==> config.mk <==
export PLATFORM = ihp-sg13g2
export DESIGN_NAME = ahb_uart_lite
export DESIGN_NICKNAME = d
export VERILOG_FILES = /design/src/rtl/ahb_uart_lite.sv
export SDC_FILE = /design/constraint.sdc
export NUM_CORES = 1
export LEC_CHECK = 0
export ABC_CLOCK_PERIOD_IN_PS = 8200
export BUFFER_PORTS_ARGS = -buffer_cell sg13g2_buf_2
export CORE_MARGIN = 20
export CORE_UTILIZATION = 32
export DETAILED_ROUTE_END_ITERATION = 12
export GPL_ROUTABILITY_DRIVEN = 0
export PLACE_DENSITY = 0.5
export SLEW_MARGIN = 15
export SYNTH_ARGS = -nofsm -noshare
export SYNTH_HDL_FRONTEND = slang
export SYNTH_SLANG_ARGS = --single-unit
==> constraint.sdc <==
create_clock -name CLK -period 8.2 [get_ports CLK]
set_clock_uncertainty 0.2 [all_clocks]
set_input_delay 1.64 -clock CLK [delete_from_list [all_inputs] [get_ports CLK]]
set_output_delay 1.64 -clock CLK [all_outputs]
set_load 0.05 [all_outputs]
==> src/rtl/ahb_uart_lite.sv <==
// AHB-Lite UART: TX FIFO with an 8N1 transmitter, and a single-byte 8N1 receiver.
// Ports: CLK/RST, AHB-Lite slave (HSEL..HRESP), TXD/RXD serial lines, IRQ level out.
module ahb_uart_lite #(
  parameter int FIFO_DEPTH = 16,
  parameter int DIV_W      = 16,
  parameter int DIV_RESET  = 867
) (
  input  logic        CLK,
  input  logic        RST,
  input  logic        HSEL,
  input  logic [31:0] HADDR,
  input  logic [1:0]  HTRANS,
  input  logic        HWRITE,
  input  logic [2:0]  HSIZE,
  input  logic [31:0] HWDATA,
  input  logic        HREADY,
  output logic        HREADYOUT,
  output logic [31:0] HRDATA,
  output logic        HRESP,
  output logic        TXD,
  input  logic        RXD,
  output logic        IRQ
);

  localparam int AW = (FIFO_DEPTH > 1) ? $clog2(FIFO_DEPTH) : 1;

  typedef enum logic [1:0] {
    TX_IDLE, TX_START, TX_DATA, TX_STOP
  } tx_state_t;

  typedef enum logic [1:0] {
    RX_IDLE, RX_START, RX_DATA, RX_STOP
  } rx_state_t;

  logic unused_bits;
  assign unused_bits = ^{HSIZE, HADDR[31:4], HADDR[1:0],
                         HTRANS[0], HWDATA};

  // bus address phase
  logic       act_q;
  logic       wr_q;
  logic [1:0] addr_q;
  logic       addr_phase;

  assign addr_phase = HSEL & HREADY & HTRANS[1];

  always_ff @(posedge CLK or posedge RST) begin
    if (RST) begin
      act_q  <= 1'b0;
      wr_q   <= 1'b0;
      addr_q <= 2'd0;
    end else begin
      act_q <= addr_phase;
      if (addr_phase) begin
        addr_q <= HADDR[3:2];
        wr_q   <= HWRITE;
      end
    end
  end

  logic wr_data, rd_data, rd_stat, wr_div;

  assign wr_data = act_q & wr_q & (addr_q == 2'd0);
  assign rd_data = act_q & ~wr_q & (addr_q == 2'd0);
  assign rd_stat = act_q & ~wr_q & (addr_q == 2'd1);
  assign wr_div  = act_q & wr_q & (addr_q == 2'd2);

  // divisor
  logic [DIV_W-1:0] div_q;
  logic [DIV_W-1:0] eff_div;
  logic [DIV_W:0]   eff_p1;
  logic [DIV_W-1:0] rx_half;

  always_ff @(posedge CLK or posedge RST) begin
    if (RST) div_q <= DIV_W'(DIV_RESET);
    else if (wr_div) div_q <= HWDATA[DIV_W-1:0];
  end

  assign eff_div = (div_q < DIV_W'(3)) ? DIV_W'(3) : div_q;
  assign eff_p1  = {1'b0, eff_div} + (DIV_W+1)'(1);
  // counts down to 0, so load one less than half a bit
  assign rx_half = eff_p1[DIV_W:1] - DIV_W'(1);

  // TX FIFO
  logic [7:0]    mem [FIFO_DEPTH];
  logic [AW-1:0] wr_ptr, rd_ptr;
  logic [AW:0]   count;
  logic          tx_full, tx_empty, push, tx_pop;
  tx_state_t     tx_state;
  logic [DIV_W-1:0] tx_cnt;

  assign tx_full  = (count == (AW+1)'(FIFO_DEPTH));
  assign tx_empty = (count == '0);
  // full is judged before any same-cycle pop
  assign push     = wr_data & ~tx_full;
  assign tx_pop   = ~tx_empty &
                    ((tx_state == TX_IDLE) |
                     ((tx_state == TX_STOP) & (tx_cnt == '0)));

  always_ff @(posedge CLK) begin
    if (push) mem[wr_ptr] <= HWDATA[7:0];
  end

  always_ff @(posedge CLK or posedge RST) begin
    if (RST) begin
      wr_ptr <= '0;
      rd_ptr <= '0;
      count  <= '0;
    end else begin
      if (push) wr_ptr <= wr_ptr + AW'(1);
      if (tx_pop) rd_ptr <= rd_ptr + AW'(1);
      if (push & ~tx_pop) count <= count + (AW+1)'(1);
      else if (~push & tx_pop) count <= count - (AW+1)'(1);
    end
  end

  // transmitter
  logic [7:0] tx_sh;
  logic [2:0] tx_idx;
  logic       txd_q;

  always_ff @(posedge CLK or posedge RST) begin
    if (RST) begin
      tx_state <= TX_IDLE;
      tx_cnt   <= '0;
      tx_sh    <= '0;
      tx_idx   <= '0;
      txd_q    <= 1'b1;
    end else begin
      unique case (tx_state)
        TX_IDLE: begin
          if (tx_pop) begin
            tx_sh    <= mem[rd_ptr];
            txd_q    <= 1'b0;
            tx_cnt   <= eff_div;
            tx_state <= TX_START;
          end
        end
        TX_START: begin
          if (tx_cnt == '0) begin
            txd_q    <= tx_sh[0];
            tx_sh    <= tx_sh >> 1;
            tx_idx   <= '0;
            tx_cnt   <= eff_div;
            tx_state <= TX_DATA;
          end else begin
            tx_cnt <= tx_cnt - DIV_W'(1);
          end
        end
        TX_DATA: begin
          if (tx_cnt == '0) begin
            tx_cnt <= eff_div;
            if (tx_idx == 3'd7) begin
              txd_q    <= 1'b1;
              tx_state <= TX_STOP;
            end else begin
              txd_q  <= tx_sh[0];
              tx_sh  <= tx_sh >> 1;
              tx_idx <= tx_idx + 3'd1;
            end
          end else begin
            tx_cnt <= tx_cnt - DIV_W'(1);
          end
        end
        TX_STOP: begin
          if (tx_cnt == '0) begin
            // chain straight into the next start bit
            if (tx_pop) begin
              tx_sh    <= mem[rd_ptr];
              txd_q    <= 1'b0;
              tx_cnt   <= eff_div;
              tx_state <= TX_START;
            end else begin
              tx_state <= TX_IDLE;
            end
          end else begin
            tx_cnt <= tx_cnt - DIV_W'(1);
          end
        end
        default: tx_state <= TX_IDLE;
      endcase
    end
  end

  // receiver
  logic rx_s1, rx_s2, rx_prev;
  rx_state_t rx_state;
  logic [DIV_W-1:0] rx_cnt;
  logic [7:0] rx_sh;
  logic [2:0] rx_idx;

  always_ff @(posedge CLK or posedge RST) begin
    if (RST) begin
      rx_s1   <= 1'b1;
      rx_s2   <= 1'b1;
      rx_prev <= 1'b1;
    end else begin
      rx_s1   <= RXD;
      rx_s2   <= rx_s1;
      rx_prev <= rx_s2;
    end
  end

  always_ff @(posedge CLK or posedge RST) begin
    if (RST) begin
      rx_state <= RX_IDLE;
      rx_cnt   <= '0;
      rx_sh    <= '0;
      rx_idx   <= '0;
    end else begin
      unique case (rx_state)
        RX_IDLE: begin
          if (rx_prev & ~rx_s2) begin
            rx_cnt   <= rx_half;
            rx_state <= RX_START;
          end
        end
        RX_START: begin
          if (rx_cnt == '0) begin
            if (rx_s2) begin
              rx_state <= RX_IDLE;
            end else begin
              rx_cnt   <= eff_div;
              rx_idx   <= '0;
              rx_state <= RX_DATA;
            end
          end else begin
            rx_cnt <= rx_cnt - DIV_W'(1);
          end
        end
        RX_DATA: begin
          if (rx_cnt == '0) begin
            rx_sh  <= {rx_s2, rx_sh[7:1]};
            rx_cnt <= eff_div;
            if (rx_idx == 3'd7) rx_state <= RX_STOP;
            else rx_idx <= rx_idx + 3'd1;
          end else begin
            rx_cnt <= rx_cnt - DIV_W'(1);
          end
        end
        RX_STOP: begin
          if (rx_cnt == '0) rx_state <= RX_IDLE;
          else rx_cnt <= rx_cnt - DIV_W'(1);
        end
        default: rx_state <= RX_IDLE;
      endcase
    end
  end

  logic rx_done_ok, rx_done_bad;

  assign rx_done_ok  = (rx_state == RX_STOP) & (rx_cnt == '0) & rx_s2;
  assign rx_done_bad = (rx_state == RX_STOP) & (rx_cnt == '0) & ~rx_s2;

  // status flags
  logic [7:0] rx_data;
  logic       rx_valid, rx_overrun, rx_frame_err, tx_drop;

  always_ff @(posedge CLK or posedge RST) begin
    if (RST) begin
      rx_data      <= '0;
      rx_valid     <= 1'b0;
      rx_overrun   <= 1'b0;
      rx_frame_err <= 1'b0;
      tx_drop      <= 1'b0;
    end else begin
      if (rd_stat) begin
        rx_overrun   <= 1'b0;
        rx_frame_err <= 1'b0;
        tx_drop      <= 1'b0;
      end
      // a byte landing during a DATA read replaces the one being read
      if (rx_done_ok) begin
        if (rx_valid & ~rd_data) begin
          rx_overrun <= 1'b1;
        end else begin
          rx_data  <= rx_sh;
          rx_valid <= 1'b1;
        end
      end else if (rd_data) begin
        rx_valid <= 1'b0;
      end
      if (rx_done_bad) rx_frame_err <= 1'b1;
      if (wr_data & tx_full) tx_drop <= 1'b1;
    end
  end

  // read mux
  logic [8:0]  cnt9;
  logic [31:0] status;

  assign cnt9   = 9'(count);
  assign status = {16'd0, cnt9[7:0], 1'b0, rx_frame_err, tx_drop,
                   (tx_state != TX_IDLE), rx_overrun, rx_valid,
                   tx_empty, tx_full};

  always_comb begin
    HRDATA = '0;
    if (act_q & ~wr_q) begin
      unique case (addr_q)
        2'd0:    HRDATA = {24'd0, rx_data};
        2'd1:    HRDATA = status;
        2'd2:    HRDATA = 32'(div_q);
        default: HRDATA = '0;
      endcase
    end
  end

  assign HREADYOUT = 1'b1;
  assign HRESP     = 1'b0;
  assign TXD       = txd_q;
  assign IRQ       = rx_valid | rx_overrun | rx_frame_err;

endmodule
==> results of run 1 <==
## where the power goes
group          switching, W  internal (W)  total [W]
logic              0.000444      0.000433   0.000878
registers          0.000156       0.00183    0.00199
clock network      0.000345      0.000648   0.000995
## cell type report
| class | instances | area, um^2 |
|---|---|---|
| fillers | 4324 | 44100 |
| flip-flops and latches | 235 | 11500 |
| multi-input cells | 738 | 9700 |
| clock buffers | 41 | 1660 |
| tie cells | 146 | 1060 |
| repair buffers | 132 | 1040 |
| inverters | 48 | 261 |
| clock inverters | 2 | 16.3 |
## kinds of logic after synthesis
kind of cell	synth area share [%]
AND/OR/NAND/NOR	12.0
multiplexers	20.0
flip-flops	50.8
buffers and inverters	6.33
other	0.0641
XOR/XNOR	1.79
AO/OA/AOI/OAI	8.94
## cell usage in the layout (no fill, tap or decap), drive strengths merged
cell type / n
dfrbpq: 235
buf: 172
mux2: 166
tiehi: 129
o21ai: 90
nand2: 66
nor2: 58
a21oi: 52
inv: 50
nor3: 45
mux4: 40
a22oi: 37
nand3: 29
xnor2: 26
nand2b: 20
and2: 19
tielo: 17
a21o: 16
nor4: 15
nand4: 13
nand3b: 8
a221oi: 8
nor2b: 7
or4: 5
or3: 5
or2: 4
and3: 4
and4: 3
xor2: 2
dlygate4sd3: 1
## sequential cells by signal (all words and copies together) (netlist names), 2 cells and up
signal,count
mem,128
div_q,16
rx_cnt,16
tx_cnt,16
rx_data,8
rx_sh,8
tx_sh,8
count,5
rd_ptr,4
wr_ptr,4
rx_idx,3
tx_idx,3
addr_q,2
rx_state,2
tx_state,2
## per-stage QoR
stage	hold WS [ns]	instance area (um^2)	utilization [%]
floorplan	-0.0164	23700	-
global placement	-0.0149	23600	34.0
detailed placement	-0.0141	23600	34.0
CTS	0.0981	25300	36.4
global route	0.113	25300	36.4
finish	0.0953	25300	36.4
## layer usage
metal | track usage, % | wire length (um) | vias to the layer above
Metal5 | 0 | 0 | -
Metal4 | 0.00913 | 481 | 0
Metal3 | 10.3 | 20400 | 95
Metal2 | 13.9 | 22000 | 4068
Metal1 | - | - | 4536
## critical path: cells and delay by family, from the launching register on
kind	cells	cell delay [ns]
AO/OA/AOI/OAI	1	0.07
AND/OR/NAND/NOR	3	0.90
buffers and inverters	1	0.21
multiplexers	1	0.14
flip-flops	1	0.25
## worst paths after layout
kind,start,end,cells after the start
worst min-delay path,tx_cnt[15],tx_cnt[15],2
min in group asynchronous,RST,rx_s1,2
worst min register to register,tx_cnt[15],tx_cnt[15],2
max in group asynchronous,RST,tx_cnt[13],6
worst max register to register,addr_q[0],mem[1][0],7
worst max-delay path,count[1],HRDATA[1],6
==> run metrics, run 1 <==
library cell with the highest instance count after synthesis=sg13g2_dfrbpq_1; Num CTS Buffers=39; overflow left after global routing=0; worst setup timing slack at the placement stage=about 4.8 ns; Final Cycle Share=45.1%; required time of the worst setup path=roughly 6.4 ns; Min-Delay Path Class=flop to flop; Setup CP Type=flop to output pin; count of TritonRoute iterations in the first routing pass=4; Max Transition Viols Final=0; most used flip-flop cell after synthesis=sg13g2_dfrbpq_1; setup slack of the most critical reg-to-reg path=between 5 and 6 ns; kind of launch point of the worst setup path=flop; share of final-layout standard cells stronger than drive strength 1=under 10%; hold bufs inserted after CTS=1; number of resized instances in the post-cts repair step=0; Clock Latency Late Sink=between 0.2 and 0.3 ns; instance count after placement with tap cells included=around 1,300; Tapcells=0; Synthesis Warnings=1; CTS tree=done; most area-consuming cells after synthesis=sg13g2_dfrbpq_1 (51%), sg13g2_mux2_1 (13%), sg13g2_mux4_1 (6.7%); status=completed; number of cell rows=69; Arr. time, crit path=between 1.5 and 2 ns; Tmin final=3.70 ns; number of ports placed on the die boundary=approximately 110; number of distinct library cells after synthesis=40; relative max-transition margin=46.6%; H-tree Lvls=3; cell type contributing the most total cell area after synthesis=sg13g2_dfrbpq_1; antenna-violating nets left=0; leakage component of the power=2900 nW; delay of the slowest cell on the worst path=~0.42 ns; Num Clock Sinks=235; unrepaired setup endpoints after global routing=no; area enclosed by the die boundary=93,700 um^2; Initial Utilization=about a third; synthesized instance count=1,162; final hold violation count=0; maximum frequency from static timing analysis=approximately 270 MHz; buffers added on ports=42; antenna violations before repair=0; number of DRC violations after detailed-routing iteration 0=309; count of vias placed by the detailed router=about 8,700; Routed wire per std cell=around 32 um; power after layout=approximately 0.0039 W; Remaining DRCs=0; Longest Clk Path Bufs=3; cell type of the slowest stage on the worst timing path=sg13g2_nor4_2; first-pass GRT wire length=between 60,000 and 70,000 um; endpoint type of the worst setup path=output pin; total half-perimeter wirelength after legalization and detailed placement=between 30,000 and 40,000 um; via count of the first global-routing pass=roughly 9,000; root buffer cell=sg13g2_buf_8; synthesis-to-layout area growth=11.5%; actual slew at the worst max-slew pin=roughly 1.3 ns; Total Routed Length=between 40,000 and 50,000 um; final setup fails=0; cell breakdown of the critical path=nor4_2, nor2b_2, mux2_1, a21oi_1, nor2_1, buf_2; Vias per Instance=6.48; area of the mapped netlist=~23,000 um^2; number of register bits inferred by synthesis=approximately 240; Diodes inserted=0; average footprint of a synthesized cell=a little under 20 um^2; clock transition at the registers of the reported paths=around 0.020 ns; worst supply voltage drop on vdd=between 3000 and 4000 uV; power density over cell area=around 150 nW/um^2; Commonest cells post-synth=sg13g2_dfrbpq_1 (235), sg13g2_mux2_1 (166), sg13g2_buf_1 (95); max-cap viol count=0; total setup buffers inserted after CTS=0; final worst slack=4.50 ns; largest fanout on the critical path=8; Final TNS setup=0 ns; max-fanout violation count=0; total global-route track usage=5.96%; area of the placeable core=69,400 um^2; DIE HEIGHT=306 um; number of nets in the final layout=roughly 1,400; fin cells=approximately 1,300; Synth top area share=between 50% and 60%; maximum number of pins on one net before global-route repair=9; sequential element share of the synthesized area=between 50 and 60%; die width=about 310 um
Power figures use the tool's default switching activity.
==> inputs of run 2 (changes only) <==
- ABC_CLOCK_PERIOD_IN_PS: 8200 -> 3200
- PLACE_DENSITY: 0.5 -> 0.51
- clock period: 8.2 -> 3.2 ns (I/O delays scaled with it)
==> run 2 against run 1 <==
  * Sequential power grew to 2.6 times the previous value
  * Highest routed layer unchanged
  * Critical path type unchanged
  * Cell count increased by 0.60%
  * Flip-flop and latch count did not move
  * Largest cell class unchanged
  * Via count is 0.11% lower
==> run metrics, run 2 (synthesis results as in run 1) <==
clock group share of total power=approximately a quarter; Final Cycle Share=around 78%; leakage component of the power=2900 nW; buffers added on ports=42; switching power share of the total=roughly a quarter; setup slack of the most critical reg-to-reg path=~0.79 ns; Max Transition Viols Final=0; buffering stage count on the worst path with inverters included=3; Tmin final=between 2 and 2.5 ns; Min-Delay Path Class=flop to flop; number of cell rows=slightly below 70; total global-route track usage=6.01%; required time of the worst setup path=2.36 ns; Largest delay share family, worst path=buffers and inverters; hold bufs inserted after CTS=1; final setup fails=0; most common cell after layout, fill and taps aside=sg13g2_dfrbpq_1; area of the placeable core=around 69,000 um^2; root buffer cell=sg13g2_buf_8; area enclosed by the die boundary=about 94,000 um^2; antenna violations before repair=0; actual slew at the worst max-slew pin=between 0.6 and 0.7 ns; total half-perimeter wirelength after legalization and detailed placement=around 33,000 um; Final TNS setup=0 ns; number of ports placed on the die boundary=roughly 110; clock transition at the registers of the reported paths=~0.030 ns; switching pwr=0.00243 W; cell type of the slowest stage on the worst timing path=sg13g2_dfrbpq_1; first-pass GRT wire length=66,300 um; internal power component=~0.0075 W; relative max-transition margin=between 70% and 80%; DIE HEIGHT=approximately 310 um; maximum number of pins on one net before global-route repair=9; synthesis-to-layout area growth=11.9%; share of final-layout standard cells stronger than drive strength 1=approximately 7.4%; register with the highest flop count=mem; Arr. time, crit path=1.65 ns; Initial Utilization=32.7%; antenna-violating nets left=0; max-fanout violation count=0; max reg flops=~130; delay of the slowest cell on the worst path=0.28 ns; post-route design area=between 20,000 and 30,000 um^2; count of vias placed by the detailed router=8,689; worst supply voltage drop on vdd=6390 uV; total setup buffers inserted after CTS=0; CTS tree=done; length of routed Metal3 wiring=slightly above 20,000 um; cell breakdown of the critical path=inv_1, buf_1, nor2_1, a22oi_1, nor2_1, buf_2; number of resized instances in the post-cts repair step=0; kind of launch point of the worst setup path=flop; power density over cell area=between 300 and 400 nW/um^2; routed wire length on Metal4=roughly 860 um; max-cap viol count=0; Setup CP Type=flop to output pin; final hold violation count=0; final hold slack=around 0.083 ns; Routed wire per std cell=31.9 um; via count of the first global-routing pass=9,384; hold depth=0; Worst Reg-to-Reg Cells=9; H-tree Lvls=3; sequential fraction of design power=around half; Remaining DRCs=0; wire length on Metal2=roughly 22,000 um; unrepaired setup endpoints after global routing=no; number of DRC violations after detailed-routing iteration 0=about 350; endpoint type of the worst setup path=output pin; Num Clock Sinks=~240; Diodes inserted=0; top library cells by usage in the layout, fill and taps aside=sg13g2_dfrbpq_1 (235), sg13g2_mux2_1 (166), sg13g2_tiehi (129), sg13g2_buf_1 (96), sg13g2_o21ai_1 (90); overflow left after global routing=0; cell depth of the worst setup path=6; number of nets in the final layout=around 1,400; Tapcells=0; count of TritonRoute iterations in the first routing pass=4; Longest Clk Path Bufs=3; maximum frequency from static timing analysis=around 400 MHz; die width=306 um; status=completed; Num CTS Buffers=39; largest fanout on the critical path=8; Total Routed Length=around 43,000 um; Clock Latency Late Sink=around 0.3 ns; Vias per Instance=roughly 6.4; library cell appearing most often on the critical path=sg13g2_nor2_1; area post-placement=23,600 um^2; portion of total power attributed to combinational logic=between 20% and 30%
## run 2: layout make-up
type	count	area [um^2]
fill	4297	44000
sequential	235	11500
multi-input combinational	738	9700
clock buffer	42	1710
timing repair buffer	141	1110
tie	146	1060
inverter	48	261
## run 2: final timing paths
kind / start / to
hold reg to reg: rx_s2 / rx_prev
setup / recovery: addr_q[1] / HRDATA[11]
max in group asynchronous: RST / div_q[11]
hold / removal: rx_s2 / rx_prev
setup reg to reg: rx_cnt[0] / rx_cnt[14]
min in group asynchronous: RST / div_q[7]
## run 2: layer usage
metal | share of wire [%] | vias up | track usage, %
Metal5 | 0 | - | 0
Metal2 | 51 | 4021 | 14.2
Metal3 | 47 | 118 | 10.2
Metal1 | - | 4550 | -
Metal4 | 2.0 | 0 | 0
## run 2: through the flow
step / worst slack (ns) / util [%] / total power [W] / cells
global route: 0.555 / 36.6 / 0.0104 / 1350
global placement: 0.862 / 34.1 / 0.00737 / 1307
floorplan: 0.314 / - / 0.00688 / 1306
CTS: 0.712 / 36.6 / 0.0100 / 1350
finish: 0.710 / 36.6 / 0.00994 / 1350
detailed placement: 0.848 / 34.1 / 0.00739 / 1307
## run 2: power by group through the flow
stage                     sequential, W  combinational (W)  clock (W)
after floorplan                 0.00488            0.00200          0
after global placement          0.00515            0.00221          0
after detailed placement        0.00516            0.00222          0
after CTS                       0.00513            0.00224    0.00265
after global routing            0.00519            0.00245    0.00275
final                           0.00512            0.00222    0.00260
==> inputs of run 3 (changes only) <==
- ABC_CLOCK_PERIOD_IN_PS: 3200 -> 2100
- clock period: 3.2 -> 2.1 ns (I/O delays scaled with it)
==> run 3 against run 2 <==
  * Non-clock buffer count is 47 higher
  * Setup slack worse by 0.59 ns
  * Clock power is 52% higher
  * Total power is 54% higher
  * Cell count is 3.5% higher
  * Routed wire length is 2.0% higher
  * Critical path type is now flop to flop
==> run metrics, run 3 (synthesis results as in run 1) <==
count of fill cells added during filler insertion=roughly 4,300; antenna-violating nets left=0; number of cell rows=between 60 and 70; unrepaired setup endpoints after global routing=yes; status=completed; area enclosed by the die boundary=between 90,000 and 100,000 um^2; Remaining DRCs=0; kind of launch point of the worst setup path=flop; CTS tree=done; post-route design area=roughly 26,000 um^2; top library cells by usage in the layout, fill and taps aside=sg13g2_dfrbpq_1 (234), sg13g2_mux2_1 (166), sg13g2_tiehi (129), sg13g2_buf_1 (123), sg13g2_o21ai_1 (90); Min-Delay Path Class=primary input to flop; Vias per Instance=about 6.4; maximum frequency from static timing analysis=between 500 and 600 MHz; Max Transition Viols Final=0; most common cell after layout, fill and taps aside=sg13g2_dfrbpq_1; count of TritonRoute iterations in the first routing pass=4; number of DRC violations after detailed-routing iteration 0=~400; portion of total power attributed to combinational logic=a little under a quarter; antenna violations before repair=0; buffers added on ports=42; final setup fails=0; clock group share of total power=about 26%; required time of the worst setup path=a little over 2 ns; Tmin final=~2.0 ns; maximum number of pins on one net before global-route repair=9; fin cells=~1,400; largest fanout on the critical path=8; internal power component=0.0115 W; relative max-transition margin=82.3%; synthesis-to-layout area growth=14.2%; Final Cycle Share=94.2%; area post-placement=roughly 24,000 um^2; worst setup timing slack at the placement stage=between 0.1 and 0.15 ns; final hold violation count=0; max-fanout violation count=0; final worst slack=about 0.12 ns; instance count after placement with tap cells included=~1,300; clock transition at the registers of the reported paths=approximately 0.030 ns; Clock Latency Late Sink=approximately 0.30 ns; Diodes inserted=0; power density over cell area=just under 600 nW/um^2; beginning of the worst hold path=HWDATA[9]; leakage component of the power=approximately 2900 nW; number of nets in the final layout=1,471; Num CTS Buffers=39; crit path from=addr_q[1]; total global-route track usage=between 6 and 7%; Initial Utilization=between 30% and 40%; total half-perimeter wirelength after legalization and detailed placement=33,900 um; switching power share of the total=24.5%; endpoint type of the worst setup path=flop; worst supply voltage drop on vdd=~9900 uV; Num Clock Sinks=~240; max reg flops=approximately 130; Final TNS setup=0 ns; via count of the first global-routing pass=9,474; r2r startpoint=addr_q[1]; switching pwr=between 0.003 and 0.004 W; max-cap viol count=0; actual slew at the worst max-slew pin=0.444 ns; overflow left after global routing=0; Routed wire per std cell=31.5 um; first-pass GRT wire length=~67,000 um; Tapcells=0; number of ports placed on the die boundary=about 110; sequential fraction of design power=50.2%; Setup CP Type=flop to flop; H-tree Lvls=3; count of vias placed by the detailed router=8,897; register with the highest flop count=mem; Longest Clk Path Bufs=3; area of the placeable core=a little under 70,000 um^2; DIE HEIGHT=approximately 310 um; die width=~300 um; Total Routed Length=44,000 um; final hold slack=0.0677 ns; root buffer cell=sg13g2_buf_8; Arr. time, crit path=1.95 ns; share of final-layout standard cells stronger than drive strength 1=9.31%
[run 3: per-stage QoR]
| step | util (%) | total power [W] |
|---|---|---|
| 3_5_place_dp | 34.6 | 0.0113 |
| 5_1_grt | 37.3 | 0.0160 |
| 3_3_place_gp | 34.6 | 0.0113 |
| 6_report | 37.3 | 0.0153 |
| 4_1_cts | 37.2 | 0.0153 |
| 2_1_floorplan | - | 0.0105 |
[run 3: area by class of cell]
class	count	area (um^2)	area share, %
clock buffers	42	1710	6.60
inverters	48	265	1.02
multi-input cells	738	9740	37.6
flip-flops and latches	235	11500	44.5
tie cells	146	1060	4.09
repair buffers	188	1590	6.16
[run 3: layer usage]
| layer | track usage, % | wire length [um] |
|---|---|---|
| Metal2 | 14.4 | 22200 |
| Metal3 | 10.6 | 21000 |
| Metal4 | 0 | 818 |
| Metal5 | 0 | 0 |
[run 3: path summary, 6_finish.rpt]
| kind | endpoint | slack, ns | depth (start not counted) |
|---|---|---|---|
| max in group asynchronous | tx_cnt[15] | 0.93 | 4 |
| min in group asynchronous | rx_data[1] | 0.23 | 2 |
| hold reg to reg | rd_ptr[3] | 0.08 | 1 |
| hold / removal | div_q[9] | 0.07 | 2 |
| setup / recovery | mem[2][7] | 0.12 | 6 |
| setup reg to reg | mem[2][7] | 0.12 | 6 |
[run 3: what timing repair did]
item | 4_1_cts | 5_1_grt
resized for setup | 8 | 12
pin swaps | 1 | 3
hold buffers | 2 | 0
setup endpoints to repair | 12 | 56
endpoints found under the hold margin | 2 | 0
setup buffers | 1 | 3
[run 3: power by group through the flow]
| stage | Clock, W | Combinational [W] | Sequential (W) |
|---|---|---|---|
| final | 0.00395 | 0.00366 | 0.00766 |
| after global routing | 0.00419 | 0.00401 | 0.00776 |
| after CTS | 0.00402 | 0.00365 | 0.00768 |
| after detailed placement | 0 | 0.00362 | 0.00772 |
| after global placement | 0 | 0.00361 | 0.00771 |
| after floorplan | 0 | 0.00305 | 0.00742 |
[run 3: worst max-delay path, stage by stage, from the launching register on]
cell	delay [ns]
sg13g2_dfrbpq_1	0.17
sg13g2_nor2_1	0.08
sg13g2_nand3_1	0.22
sg13g2_a21o_1	0.22
sg13g2_nor3_1	0.27
sg13g2_nand2_1	0.47
sg13g2_mux2_1	0.23
